===== config.mk =====
export PLATFORM = asap7
export DESIGN_NAME = crc_stream_master
export DESIGN_NICKNAME = d
export VERILOG_FILES = /design/src/rtl/crc_stream_master.sv
export SDC_FILE = /design/constraint.sdc
export NUM_CORES = 1
export LEC_CHECK = 0
export BUFFER_PORTS_ARGS = -buffer_cell BUFx2_ASAP7_75t_R
export CORE_MARGIN = 3
export CORE_UTILIZATION = 57
export CORNER = WC
export CTS_BUF_LIST = BUFx2_ASAP7_75t_R
export DETAILED_ROUTE_END_ITERATION = 7
export PLACE_DENSITY = 0.95
export SLEW_MARGIN = 20
export SYNTH_ARGS = -nofsm -noshare
export SYNTH_HDL_FRONTEND = slang
export SYNTH_SLANG_ARGS = --single-unit

===== constraint.sdc =====
# times in ps, capacitances in fF
create_clock -name clk -period 1330 [get_ports clk]
set_clock_uncertainty 15 [all_clocks]
set_input_delay 399 -clock clk [delete_from_list [all_inputs] [get_ports clk]]
set_output_delay 399 -clock clk [all_outputs]
set_load 1 [all_outputs]

===== src/rtl/crc_stream_master.sv =====
// rtl/crc_stream_master.sv - bus initiator that programs the CRC peripheral and streams a job through it
// Preamble writes, per-word data writes, then a result read; all bus outputs are registered.
module crc_stream_master #(
  parameter logic [31:0] BASE_ADDR = 32'h4003_2000,
  parameter int unsigned WAS_BIT   = 25
) (
  input  logic        clk,
  input  logic        rst,
  input  logic        start,
  input  logic        abort,
  input  logic [31:0] cfg_poly,
  input  logic [31:0] cfg_ctrl,
  input  logic [31:0] cfg_seed,
  input  logic [31:0] in_data,
  input  logic        in_valid,
  input  logic        in_last,
  output logic        in_ready,
  output logic        bus_rw,
  output logic        bus_sel,
  output logic [31:0] bus_addr,
  output logic [31:0] bus_wdata,
  input  logic [31:0] bus_rdata,
  output logic        busy,
  output logic [31:0] crc_out,
  output logic        crc_valid,
  output logic [15:0] word_count
);

  typedef enum logic [3:0] {
    IDLE, W_POLY, W_CSEED, W_SEED, W_CRUN, DATA, FLUSH, READ, DONE
  } state_t;

  localparam logic [31:0] ADDR_DATA = BASE_ADDR;
  localparam logic [31:0] ADDR_POLY = BASE_ADDR + 32'h4;
  localparam logic [31:0] ADDR_CTRL = BASE_ADDR + 32'h8;
  localparam logic [31:0] WAS_MASK  = 32'h1 << WAS_BIT;

  state_t      state, state_nxt;
  logic [31:0] ctrl_q, seed_q;
  logic        rw_nxt, sel_nxt;
  logic [31:0] addr_nxt, wdata_nxt;
  logic        handshake, accept_start;

  assign in_ready     = (state == W_CRUN) || (state == DATA);
  assign handshake    = in_valid && in_ready && !abort;
  assign accept_start = (state == IDLE) && start && !abort;
  assign busy         = (state != IDLE);
  assign crc_valid    = (state == DONE);

  // Bus registers are loaded with the access belonging to the state being entered.
  always_comb begin
    state_nxt = state;
    rw_nxt    = 1'b0;
    sel_nxt   = 1'b0;
    addr_nxt  = BASE_ADDR;
    wdata_nxt = '0;
    case (state)
      IDLE: begin
        if (accept_start) begin
          state_nxt = W_POLY;
          rw_nxt    = 1'b1;
          sel_nxt   = 1'b1;
          addr_nxt  = ADDR_POLY;
          wdata_nxt = cfg_poly;
        end
      end
      W_POLY: begin
        state_nxt = W_CSEED;
        rw_nxt    = 1'b1;
        sel_nxt   = 1'b1;
        addr_nxt  = ADDR_CTRL;
        wdata_nxt = ctrl_q | WAS_MASK;
      end
      W_CSEED: begin
        state_nxt = W_SEED;
        rw_nxt    = 1'b1;
        sel_nxt   = 1'b1;
        addr_nxt  = ADDR_DATA;
        wdata_nxt = seed_q;
      end
      W_SEED: begin
        state_nxt = W_CRUN;
        rw_nxt    = 1'b1;
        sel_nxt   = 1'b1;
        addr_nxt  = ADDR_CTRL;
        wdata_nxt = ctrl_q & ~WAS_MASK;
      end
      W_CRUN, DATA: begin
        state_nxt = DATA;
        if (handshake) begin
          rw_nxt    = 1'b1;
          sel_nxt   = 1'b1;
          addr_nxt  = ADDR_DATA;
          wdata_nxt = in_data;
          if (in_last) state_nxt = FLUSH;
        end
      end
      FLUSH:   state_nxt = READ;  // read of the data register shares the idle encoding
      READ:    state_nxt = DONE;
      DONE:    state_nxt = IDLE;
      default: state_nxt = IDLE;
    endcase
    if (abort && (state != IDLE)) begin
      state_nxt = IDLE;
      rw_nxt    = 1'b0;
      sel_nxt   = 1'b0;
      addr_nxt  = BASE_ADDR;
      wdata_nxt = '0;
    end
  end

  always_ff @(posedge clk or negedge rst) begin
    if (!rst) begin
      state      <= IDLE;
      bus_rw     <= 1'b0;
      bus_sel    <= 1'b0;
      bus_addr   <= BASE_ADDR;
      bus_wdata  <= '0;
      ctrl_q     <= '0;
      seed_q     <= '0;
      crc_out    <= '0;
      word_count <= '0;
    end else begin
      state     <= state_nxt;
      bus_rw    <= rw_nxt;
      bus_sel   <= sel_nxt;
      bus_addr  <= addr_nxt;
      bus_wdata <= wdata_nxt;
      if (accept_start) begin
        ctrl_q     <= cfg_ctrl;
        seed_q     <= cfg_seed;
        word_count <= '0;
      end else if (handshake && (word_count != 16'hFFFF)) begin
        word_count <= word_count + 16'd1;
      end
      if ((state == READ) && !abort) crc_out <= bus_rdata;
    end
  end

endmodule

### Word level (Yosys, flattened, before mapping)

Index checks and enable logic that the tools add are counted.

* register bits after elaboration: 181
* output and inout bits: 117
* input bits: 166
* word-level logic and storage cells: 52

* equal/unequal tests: 10
* add/subtract/negate cells: 1
* reduce and logical (&&, ||, !) cells: 15
* multiplexer cells: 18

Operators with widths (number)
* $pmux 32 s5: 1
* $mux 32: 4
* $mux 16: 2
* $pmux 4 s7: 1
* $add 16x1->16 const B: 1
* $eq 4x3->1 const B: 4
* $ne 16x16->1 const B: 1
* $eq 4x2->1 const B: 2
* $mux 4: 2
* $pmux 4 s2: 1
* $logic_and 1x1->1: 7
* $eq 4x1->1 const B: 1
* $eq 4x4->1 const B: 1
* $logic_not 4->1: 1
* $mux 2: 2
* $reduce_bool 4->1: 1
* $reduce_or 2->1: 2
* $mux 1: 3
* $mux 3: 1
* $ne 3x2->1 const B: 1
* $pmux 1 s3: 1
* $reduce_or 3->1: 1
* $reduce_bool 2->1: 1
* $logic_not 1->1: 1
* $logic_or 1x1->1: 1

### Longest topological paths before layout

Gate-level depths: netlist (run 1).

* depth in word-level cells: 7
* gate-level depth with buffers: 11
* gate-level depth less buffers: 7

### Worst setup path after synthesis (run 1)

No wires, ideal clock.

* path type: in2reg
* start point: in abort
* end point: reg bus_wdata[10]
* stages: 6
* path buffers: 2
* required time: 1281.1 ps
* library setup time: 33.9 ps
* path slack: 643.4 ps
* data arrival time: 637.7 ps
* cell sequence: NOR2x1 -> AND4x1 -> BUFx2 -> BUFx2 -> AO221x1 -> AND2x2

* word-level cells in the longest chain between the ends: 5
* elaborated cells on any way between the ends: 8
* classes of those cells: mux (4); reduce/logical (4)

Ends and longest elaborated chain
* start: declaration: line 10 `input logic abort,`
* $logic_not 1->1: line 45, 46
* $logic_and 1x1->1, on equally long branches: line 45, 46
* $mux 32, on equally long branches: line 90, 59
* $pmux 32 s5: line 57 `case (state)`
* $mux 32 (*): line 103 `if (abort && (state != IDLE)) begin`
* via wdata_nxt[10]: line 41 `logic [31:0] addr_nxt, wdata_nxt;`
* end signal: assignment: line 128 `bus_wdata <= wdata_nxt;`
* end: declaration: line 21 `output logic [31:0] bus_wdata,`

Mark *: on every way through the listed nets, which the timed path passes. The rest lies on a longest branch.
A chain may end at the register's enable or synchronous reset.

### Final worst setup path (run 1)

* start point: reg state[2]
* end point: out busy

* word-level cells in the longest chain between the ends: 1

Ends and longest elaborated chain
* start: declaration: line 38 `state_t state, state_nxt;`
* start signal: assignment: line 124 `state <= state_nxt;`
* $reduce_bool 4->1: line 47 `assign busy = (state != IDLE);`
* end: declaration: line 23 `output logic busy,`

Every way passes these cells.

==> metrics.md, run 1 <==
| Metric | Value |
|---|---|
| Antenna Cells | 0 |
| Leading cell types by total area after synthesis | DFFASRHQNx1 (53%), NOR2x1 (8.5%), AO21x2 (5.7%) |
| Number of H-tree branching levels | 4 |
| Top fanout value on the critical path | 9 |
| Starting DRC count in detailed routing | 272 |
| Max clock buf depth | 2 |
| Number of CTS-inserted buffers | 17 |
| M3 Usage GRT | 14.75% |
| Final non-filler cell area | 133.8 sq um |
| Final global-route overflow total | 0 |
| Cell count after synthesis | 706 |
| Post-synthesis cell type with the largest combined area | DFFASRHQNx1 |
| Total setup violations reported at the end of the flow | 0 |
| Commonest cells in the netlist | DFFASRHQNx1 (150), NOR2x1 (105), INVx1 (89), AO21x2 (60), BUFx2 (59) |
| Row Count | 50 |
| Number of distinct library cell variants in the gate-level netlist after synthesis | 37 |
| Max Slew Vio Count | 0 |
| Placed cell count | 1167 |
| YS warnings | 1 |
| Synth-to-layout area growth | 23.97% |
| Peak ir drop on the vdd network | 0.0008280 V |
| Wire per inst | 2.364 um |
| Sequential area share after synthesis | 52.69% |
| RSZ-0062 raised after global routing | false |
| Width of the chip | 19.76 um |
| Static leakage | 1314 nW |
| Post-cts hold buffer count | 0 |
| Total negative slack | 0 ps |
| Critical path capture point type | output pin |
| Fraction of final layout cells with drive strength greater than 1 | 38.31% |
| Proportion of register bits with asynchronous set or reset after synthesis | 100.0% |
| Final estimated routing congestion in global placement | 0.5601 |
| Clock tree from TritonCTS | built |
| Residual DRC count | 0 |
| Number of global-route vias before repair | 7236 |
| Chip height | 19.76 um |
| Number of optimization iterations in the first detailed-route pass | 4 |
| Worst skew pair latency | 126 ps |
| Avg Vias per Cell | 6.475 |
| Final critical-path required period | 825.9 ps |
| Routed via count | 7763 |
| Instance area after placement | 130.9 sq um |
| Leading cell type by number of instances after synthesis | DFFASRHQNx1 |
| Worst Max-Slew Pin Slew | 238.7 ps |
| Clock net sink count | 150 |
| Required arrival time at the worst endpoint | 916 ps |
| Post-synth top flop | DFFASRHQNx1 |
| Global-route wire length before repair | 4151 um |
| Maximum number of pins on one net before global-route repair | 115 |
| Global routing usage on M2 | 14.93% |
| Total standard cell area after synthesis | 107.9 sq um |
| Critical path start-end classification | reg2out |
| F_max | 1211 MHz |
| Total GRT Usage | 8.577% |
| Register bit count reported by yosys | 150 |
| Std-Cell Core Area | 185.2 sq um |
| Startpoint kind of the worst setup timing path | flop |
| Clock-pin slew of the registers on the worst-case setup and hold paths | 61 ps |
| Type of the worst min-delay path | reg2reg |
| Grt peak-use layer | M2 |
| Final hold violation count | 0 |
| Die outline area | 390.4 sq um |
| Number of max-cap violations | 0 |
| Number of standard cells in the final layout excluding fillers | 1199 |
| Run status | finished, final reports clean |
| Fin crit share | 62.10% |
| Number of routed nets with antenna violations | 0 |
| Post-cts gate resize count | 0 |
| Fin nets | 1254 |
| Worst max-slew margin expressed relative to the limit | 25.41% |
| Synth top area share | 52.69% |
| Placed wire-length estimate | 2323 um |
| Synthesized area per cell | 0.1529 sq um |
| Port Buf Inserts | 251 |
| Starting utilization of the core area | 58.28% |
| Number of buffers added for setup after CTS | 0 |
| Root buf cell | BUFx2 |
| Power per Cell Area | 1751 nW/um^2 |
| Data arrival time of the critical path | 412 ps |
| Post-Route WL | 2834 um |
| M4 GRT Util | 5.081% |
| Number of top-level pins | 283 |
logic make-up after synthesis:
family / after synthesis / share of synthesized area, %
XOR/XNOR: 3 / 0.4458
AND/OR/NAND/NOR: 196 / 16.44
flip-flops: 150 / 52.69
buffers and inverters: 170 / 10.38
AO/OA/AOI/OAI: 185 / 19.97
other: 2 / 0.08106
where the power goes:
part / switching (W) / total, W / internal [W]
Combinational: 0.0000284 / 0.0000658 / 0.0000365
Sequential: 0.0000125 / 0.000118 / 0.000105
Clock: 0.0000369 / 0.0000509 / 0.0000139
Total: 0.0000778 / 0.000234 / 0.000155
layout make-up:
class / instances / area (sq um)
Tap cell: 100 / 2.916
Tie cell: 180 / 7.873
Clock buffer: 17 / 1.239
Clock inverter: 13 / 1.050
Timing Repair Buffer: 263 / 19.93
Fill cell: 930 / 51.38
Multi-Input combinational cell: 384 / 39.77
Inverter: 92 / 4.141
Sequential cell: 150 / 56.86
worst paths after layout:
check                             from            end  slack, ps  cells past startpoint
hold / removal             crc_out[11]    crc_out[11]         89                      2
min in group asynchronous          rst  bus_wdata[15]        275                      1
hold reg to reg            crc_out[11]    crc_out[11]         89                      2
setup / recovery              state[2]           busy        504                      4
max in group asynchronous          rst     ctrl_q[18]        776                      2
setup reg to reg              state[2]   bus_wdata[0]        703                      9
cell usage in the layout, fill, tap and decap left out, types with 13 or more instances in the layout:
cell and n:
AO21x1 40, DFFASRHQNx1 150, TIELOx1 26, OR3x1 13, NOR2x1 105, OAI22x1 32
TIEHIx1 154, AND2x2 36, BUFx2 272, AO221x1 33, INVx1 89, AO21x2 60
critical path, cell delays in order, from the launching register on:
cell         delay [ps]
DFFASRHQNx1         159
NAND2x2              51
NOR2x2               28
INVx3                16
BUFx2                31
state kept, by name, summed over array words and instances (netlist names):
signal      cells
bus_addr        2
state           4
bus_wdata      32
ctrl_q         31
bus_sel         1
seed_q         32
crc_out        32
word_count     16
layer usage:
metal  vias to the layer above  wire [um]
M3                         613       1171
M7                           -          0
M5                           0        483
M4                         219        421
M1                        2886          -
M2                        4045        757
M6                           0          0
through the flow:
step / setup slack (ps) / utilization (%) / hold slack (ps) / power (W)
after detailed placement: 459.2 / 70.67 / 90.90 / 0.0001855
final: 504.1 / 72.25 / 88.62 / 0.0002343
after global routing: 477.2 / 72.25 / 92.20 / 0.0002431
after global placement: 460.7 / 70.54 / 90.24 / 0.0001838
after CTS: 496.8 / 71.91 / 89.06 / 0.0002347
after floorplan: 643.4 / - / 89.35 / 0.0001688
(Power assumes the default switching activity.)
==> run 2, diff against run 1 <==
CORE_UTILIZATION = 48   (was 57)
PLACE_DENSITY = 0.87   (was 0.95)
clock period = 705 ps   (was 1330 ps; I/O delays follow)
==> run 2 against run 1 <==
Register-to-register slack worse by 560 ps. Non-clock buffer count increased by 7. First-iteration DRC count grew 26%. Final cell count increased by 1.4%. Wire length rose by 4.0%. Sequential power is 87% higher. Global-route usage shrank 0.77 points. Cell area is 0.90% higher.
==> metrics.md, run 2 (same netlist as run 1, synthesis figures left out) <==
| Metric | Value |
|---|---|
| Routed via count | 7846 (was 7763) |
| Fraction of power consumed by the clock network | 23.3% (was 21.7%) |
| Antenna Cells | 0 (unchanged) |
| Multi-input gate area in the final layout | 39.77 sq um (unchanged) |
| Total GRT Usage | 7.807% (was 8.577%) |
| Placed wire-length estimate | 2387 um (was 2323 um) |
| Type of the worst min-delay path | in2async (was reg2reg) |
| Fill cell instance count of the final layout | 1118 (was 930) |
| Starting DRC count in detailed routing | 342 (was 272) |
| Final hold violation count | 0 (unchanged) |
| Slowest stage cell, crit path | DFFASRHQNx1 (unchanged) |
| Startpoint kind of the worst setup timing path | flop (unchanged) |
| Residual DRC count | 0 (unchanged) |
| Number of H-tree branching levels | 4 (unchanged) |
| Critical path start-end classification | reg2out (unchanged) |
| Starting utilization of the core area | 49.49% (was 58.28%) |
| Most frequent standard cell in the layout excluding fill and tap cells | BUFx2 (unchanged) |
| Final global-route overflow total | 0 (unchanged) |
| Port Buf Inserts | 251 (unchanged) |
| Worst setup path startpoint | state[2] (unchanged) |
| Peak ir drop on the vdd network | 0.001199 V (was 0.0008280 V) |
| Static leakage | 1329 nW (was 1314 nW) |
| Run status | finished, final reports clean (unchanged) |
| Worst max-slew margin expressed relative to the limit | 35.02% (was 25.41%) |
| Largest registers in the final layout | bus_wdata (32), crc_out (32), seed_q (32) (unchanged) |
| Number of top-level pins | 283 (unchanged) |
| Post-cts gate resize count | 0 (unchanged) |
| Data arrival time of the critical path | 410 ps (was 412 ps) |
| Beginning of the worst register-to-register path | state[2] (unchanged) |
| Fraction of final layout cells with drive strength greater than 1 | 38.81% (was 38.31%) |
| Max clock buf depth | 2 (unchanged) |
| RSZ-0062 raised after global routing | false (unchanged) |
| Required arrival time at the worst endpoint | 479 ps (was 916 ps) |
| Area taken by flip-flops and latches | 56.86 sq um (unchanged) |
| Synth-to-layout area growth | 25.09% (was 23.97%) |
| Root buf cell | BUFx2 (unchanged) |
| Std-Cell Core Area | 218.1 sq um (was 185.2 sq um) |
| F_max | 1570 MHz |
| Number of routed nets with antenna violations | 0 (unchanged) |
| Reported net switching power | 0.0001527 W (was 0.00007783 W) |
| Chip height | 20.99 um (was 19.76 um) |
| Total negative slack | 0 ps (unchanged) |
| Max Slew Vio Count | 0 (unchanged) |
| Slowest stage delay, CP | 160 ps (was 159 ps) |
| Post-cts hold buffer count | 0 (unchanged) |
| Avg Vias per Cell | 6.452 (was 6.475) |
| Number of optimization iterations in the first detailed-route pass | 4 (unchanged) |
| Die outline area | 440.7 sq um (was 390.4 sq um) |
| Power per Cell Area | 3333 nW/um^2 (was 1751 nW/um^2) |
| Clock tree from TritonCTS | built (unchanged) |
| Top fanout value on the critical path | 9 (unchanged) |
| Global-route wire length before repair | 4240 um (was 4151 um) |
| Final non-filler cell area | 135.0 sq um (was 133.8 sq um) |
| Proportion of power drawn by combinational gates | 27.5% (was 28.1%) |
| Number of buffers added for setup after CTS | 0 (unchanged) |
| Number of max-cap violations | 0 (unchanged) |
| Crit path cell chain | NAND2x2 -> NOR2x2 -> INVx3 -> BUFx2 (unchanged) |
| Number of global-route vias before repair | 7207 (was 7236) |
| Fin crit share | 90.33% |
| Clock net sink count | 150 (unchanged) |
| Critical path capture point type | output pin (unchanged) |
| Row Count | 54 (was 50) |
| Maximum number of pins on one net before global-route repair | 69 (was 115) |
| Clock-pin slew of the registers on the worst-case setup and hold paths | 68 ps (was 61 ps) |
| Wire per inst | 2.423 um (was 2.364 um) |
| Total setup violations reported at the end of the flow | 0 (unchanged) |
| Width of the chip | 20.99 um (was 19.76 um) |
| Internal power | 0.0002960 W (was 0.0001551 W) |
| Final estimated routing congestion in global placement | 0.5538 (was 0.5601) |
| Fin nets | 1261 (was 1254) |
| Number of CTS-inserted buffers | 17 (unchanged) |
| Switching portion of total power | 33.93% (was 33.22%) |
| Most frequent cells in the layout | BUFx2 (275), TIEHIx1 (154), DFFASRHQNx1 (150) (was BUFx2 (272), TIEHIx1 (154), DFFASRHQNx1 (150)) |
| Share of total power in sequential cells | 49.2% (was 50.2%) |
| Post-Route WL | 2946 um (was 2834 um) |
| Instance area after placement | 132.2 sq um (was 130.9 sq um) |
| Total power | 0.0004500 W (was 0.0002343 W) |
| Worst Max-Slew Pin Slew | 207.9 ps (was 238.7 ps) |
| Worst skew pair latency | 130 ps (was 126 ps) |
| Final critical-path required period | 636.8 ps |
run 2: per-stage QoR:
step	cells	utilization [%]	setup slack (ps)	hold slack (ps)
5_1_grt	1216	61.90	41.47	56.16
2_1_floorplan	884	-	205.9	89.35
3_5_place_dp	1184	60.63	102.9	91.22
6_report	1216	61.90	68.18	63.10
4_1_cts	1216	61.90	62.26	69.58
3_3_place_gp	1184	60.63	101.0	90.34
run 2: path summary, 6_finish.rpt:
| kind | end | slack (ps) | cells past startpoint |
|---|---|---|---|
| worst max-delay path | busy | 68 | 4 |
| worst min-delay path | bus_wdata[12] | 63 | 1 |
| worst max register to register | seed_q[21] | 143 | 9 |
| worst min register to register | crc_out[11] | 90 | 2 |
| max in group asynchronous | ctrl_q[8] | 419 | 2 |
| min in group clk | crc_out[8] | 83 | 2 |
run 2: routing by layer:
metal	global-route usage [%]	vias to the layer above	wire length, um
M5	7.496	0	490
M7	0	-	0
M6	0	0	0
M2	14.07	4106	829
M3	13.14	591	1202
M4	4.604	247	423
M1	-	2902	-
run 2: area by class of cell:
cell class / count / share of cell area (%)
sequential: 150 / 42.12
multi-input combinational: 384 / 29.46
timing repair buffer: 270 / 15.13
tie: 180 / 5.832
inverter: 92 / 3.067
tap: 108 / 2.333
clock inverter: 14 / 1.080
clock buffer: 18 / 0.9720
run 2: worst max-delay path, delay by kind of cell (launching register included):
family	cells	cell delay [ps]
flip-flops	1	160
buffers and inverters	2	47
AND/OR/NAND/NOR	2	76
run 2: power by group through the flow:
stage | Combinational, W | Clock [W] | Sequential, W
after floorplan | 0.0000937 | 0 | 0.000224
after global placement | 0.000123 | 0 | 0.000226
after detailed placement | 0.000124 | 0 | 0.000226
after CTS | 0.000125 | 0.000107 | 0.000221
after global routing | 0.000132 | 0.000114 | 0.000223
final | 0.000124 | 0.000105 | 0.000221
==> run 3, diff against run 2 <==
RECOVER_POWER = 25   (was default)
==> run 3 against run 2 <==
The flow now finishes with violations (slew limit). Cell area decreased by 0.11%. Combinational power about the same. Die area unchanged. Register-to-register slack about the same. Non-clock buffer count unchanged.
==> metrics.md, run 3 (same netlist as run 1, synthesis figures left out) <==
| Metric | Value |
|---|---|
| Run status | finished with violations (was finished, final reports clean) |
| Violations in the final reports | slew limit |
| Slowest stage cell, crit path | DFFASRHQNx1 (unchanged) |
| Worst reg2reg path depth | 9 (unchanged) |
| Residual DRC count | 0 (unchanged) |
| Number of buffers added for setup after CTS | 0 (unchanged) |
| Fill cell instance count of the final layout | 1120 (was 1118) |
| Slowest stage delay, CP | 159 ps (was 160 ps) |
| Clock-pin slew of the registers on the worst-case setup and hold paths | 68 ps (about the same) |
| Die outline area | 440.7 sq um (unchanged) |
| Number of H-tree branching levels | 4 (unchanged) |
| Maximum number of pins on one net before global-route repair | 69 (unchanged) |
| Peak ir drop on the vdd network | 0.001197 V (was 0.001199 V) |
| Post-cts gate resize count | 0 (unchanged) |
| Final estimated routing congestion in global placement | 0.5538 (unchanged) |
| Post-Route WL | 2951 um (was 2946 um) |
| Power per Cell Area | 3337 nW/um^2 (was 3333 nW/um^2) |
| Worst skew pair latency | 130 ps (about the same) |
| Final critical-path required period | 636.3 ps (was 636.8 ps) |
| Crit path cell chain | NAND2x2 -> NOR2x2 -> INVx3 -> BUFx2 (unchanged) |
| Fraction of final layout cells with drive strength greater than 1 | 38.81% (unchanged) |
| Setup slack of the worst register-to-register path | 142 ps (was 143 ps) |
| Number of routed nets with antenna violations | 0 (unchanged) |
| Data arrival time of the critical path | 410 ps (about the same) |
| Startpoint kind of the worst setup timing path | flop (unchanged) |
| Global routing usage on M2 | 14.07% (unchanged) |
| Logic depth of the worst setup path including buffers | 4 (unchanged) |
| Number of optimization iterations in the first detailed-route pass | 4 (unchanged) |
| Wire per inst | 2.427 um (was 2.423 um) |
| Critical path capture point type | output pin (unchanged) |
| Worst max-slew margin expressed relative to the limit | -37.72% (was 35.02%) |
| Grt peak-use layer | M2 (unchanged) |
| Critical path start-end classification | reg2out (unchanged) |
| Number of top-level pins | 283 (unchanged) |
| Root buf cell | BUFx2 (unchanged) |
| Most frequent standard cell in the layout excluding fill and tap cells | BUFx2 (unchanged) |
| Avg Vias per Cell | 6.470 (was 6.452) |
| Chip height | 20.99 um (unchanged) |
| M4 GRT Util | 4.604% (unchanged) |
| Capturing element of the worst setup path | busy (unchanged) |
| Worst setup path startpoint | state[2] (unchanged) |
| Final global-route overflow total | 0 (unchanged) |
| Capturing point of the worst reg2reg path | seed_q[21] (unchanged) |
| Fin nets | 1261 (unchanged) |
| Clock tree from TritonCTS | built (unchanged) |
| Clock net sink count | 150 (unchanged) |
| Total GRT Usage | 7.807% (unchanged) |
| Number of CTS-inserted buffers | 17 (unchanged) |
| Antenna Cells | 0 (unchanged) |
| M3 Usage GRT | 13.14% (unchanged) |
| F_max | 1572 MHz (was 1570 MHz) |
| Final hold violation count | 0 (unchanged) |
| Global-route wire length before repair | 4240 um (unchanged) |
| Number of global-route vias before repair | 7207 (unchanged) |
| Row Count | 54 (unchanged) |
| Starting DRC count in detailed routing | 354 (was 342) |
| Width of the chip | 20.99 um (unchanged) |
| Static leakage | 1325 nW (was 1329 nW) |
| Number of max-cap violations | 0 (unchanged) |
| Type of the worst min-delay path | in2reg (was in2async) |
| Placed wire-length estimate | 2387 um (unchanged) |
| Beginning of the worst register-to-register path | state[2] (unchanged) |
| Total power | 0.0004499 W (was 0.0004500 W) |
| Top fanout value on the critical path | 9 (unchanged) |
| Starting utilization of the core area | 49.49% (unchanged) |
| Total setup violations reported at the end of the flow | 0 (unchanged) |
| Most frequent cells in the layout | BUFx2 (277), TIEHIx1 (154), DFFASRHQNx1 (150) (was BUFx2 (275), TIEHIx1 (154), DFFASRHQNx1 (150)) |
| Largest registers in the final layout | bus_wdata (32), crc_out (32), seed_q (32) (unchanged) |
| Routed via count | 7868 (was 7846) |
| Fin crit share | 90.26% (was 90.33%) |
| Post-cts hold buffer count | 0 (unchanged) |
| Max clock buf depth | 2 (unchanged) |
| Worst Path Buf+Inv | 2 (unchanged) |
| Synth-to-layout area growth | 24.95% (was 25.09%) |
| Worst Max-Slew Pin Slew | 440.7 ps (was 207.9 ps) |
| Std-Cell Core Area | 218.1 sq um (unchanged) |
| Top delay family on crit path | flip-flops (unchanged) |
| Max Slew Vio Count | 120 (was 0) |
| Total negative slack | 0 ps (unchanged) |
| Required arrival time at the worst endpoint | 479 ps (about the same) |
| Port Buf Inserts | 251 (unchanged) |
| RSZ-0062 raised after global routing | false (unchanged) |
==> run 3: worst register-to-register path, stage by stage, from the launching register on <==
cell and delay, ps:
DFFASRHQNx1 159, NAND2x2 50, NOR2x2 27, INVx3 16
OR3x1 46, INVx6 46, BUFx6f 76, BUFx2 56
NOR2x1 17, AO21x2 27
==> run 3: layout make-up <==
type | count | area (sq um) | area share, %
sequential | 150 | 56.86 | 42.17
clock inverter | 14 | 1.458 | 1.081
timing repair buffer | 270 | 20.28 | 15.04
tap | 108 | 3.149 | 2.335
tie | 180 | 7.873 | 5.838
inverter | 92 | 4.141 | 3.071
clock buffer | 18 | 1.312 | 0.9731
multi-input combinational | 384 | 39.77 | 29.50
==> run 3: how the worst min path moves through the flow <==
stage	from	endpoint	slack, ps	depth (start not counted)
after detailed placement	crc_out[11]	crc_out[11]	91	2
final	bus_rdata[8]	crc_out[8]	83	2
after floorplan	seed_q[0]	seed_q[0]	89	2
after global routing	bus_rdata[4]	crc_out[4]	67	2
after global placement	crc_out[11]	crc_out[11]	90	2
after CTS	rst	bus_wdata[12]	70	1
==> run 3: routing by layer <==
| layer | wire (um) | part of all wire, % |
|---|---|---|
| M2 | 831 | 28 |
| M3 | 1207 | 41 |
| M4 | 421 | 14 |
| M5 | 491 | 17 |
| M6 | 0 | 0 |
| M7 | 0 | 0 |
==> run 3: where the power goes <==
group	internal (W)	switching (W)
Combinational	0.0000690	0.0000537
Sequential	0.000198	0.0000233
Clock	0.0000292	0.0000756
Total	0.000296	0.000153
==> run 3: through the flow <==
step	hold slack, ps	std cells	util, %	setup slack, ps	area, sq um
finish	82.90	1216	61.83	68.69	134.9
global route	67.48	1216	61.83	41.47	134.9
CTS	69.58	1216	61.90	62.26	135.0
detailed placement	91.22	1184	60.63	102.9	132.2
global placement	90.34	1184	60.63	101.0	132.2
floorplan	89.35	884	-	205.9	115.7
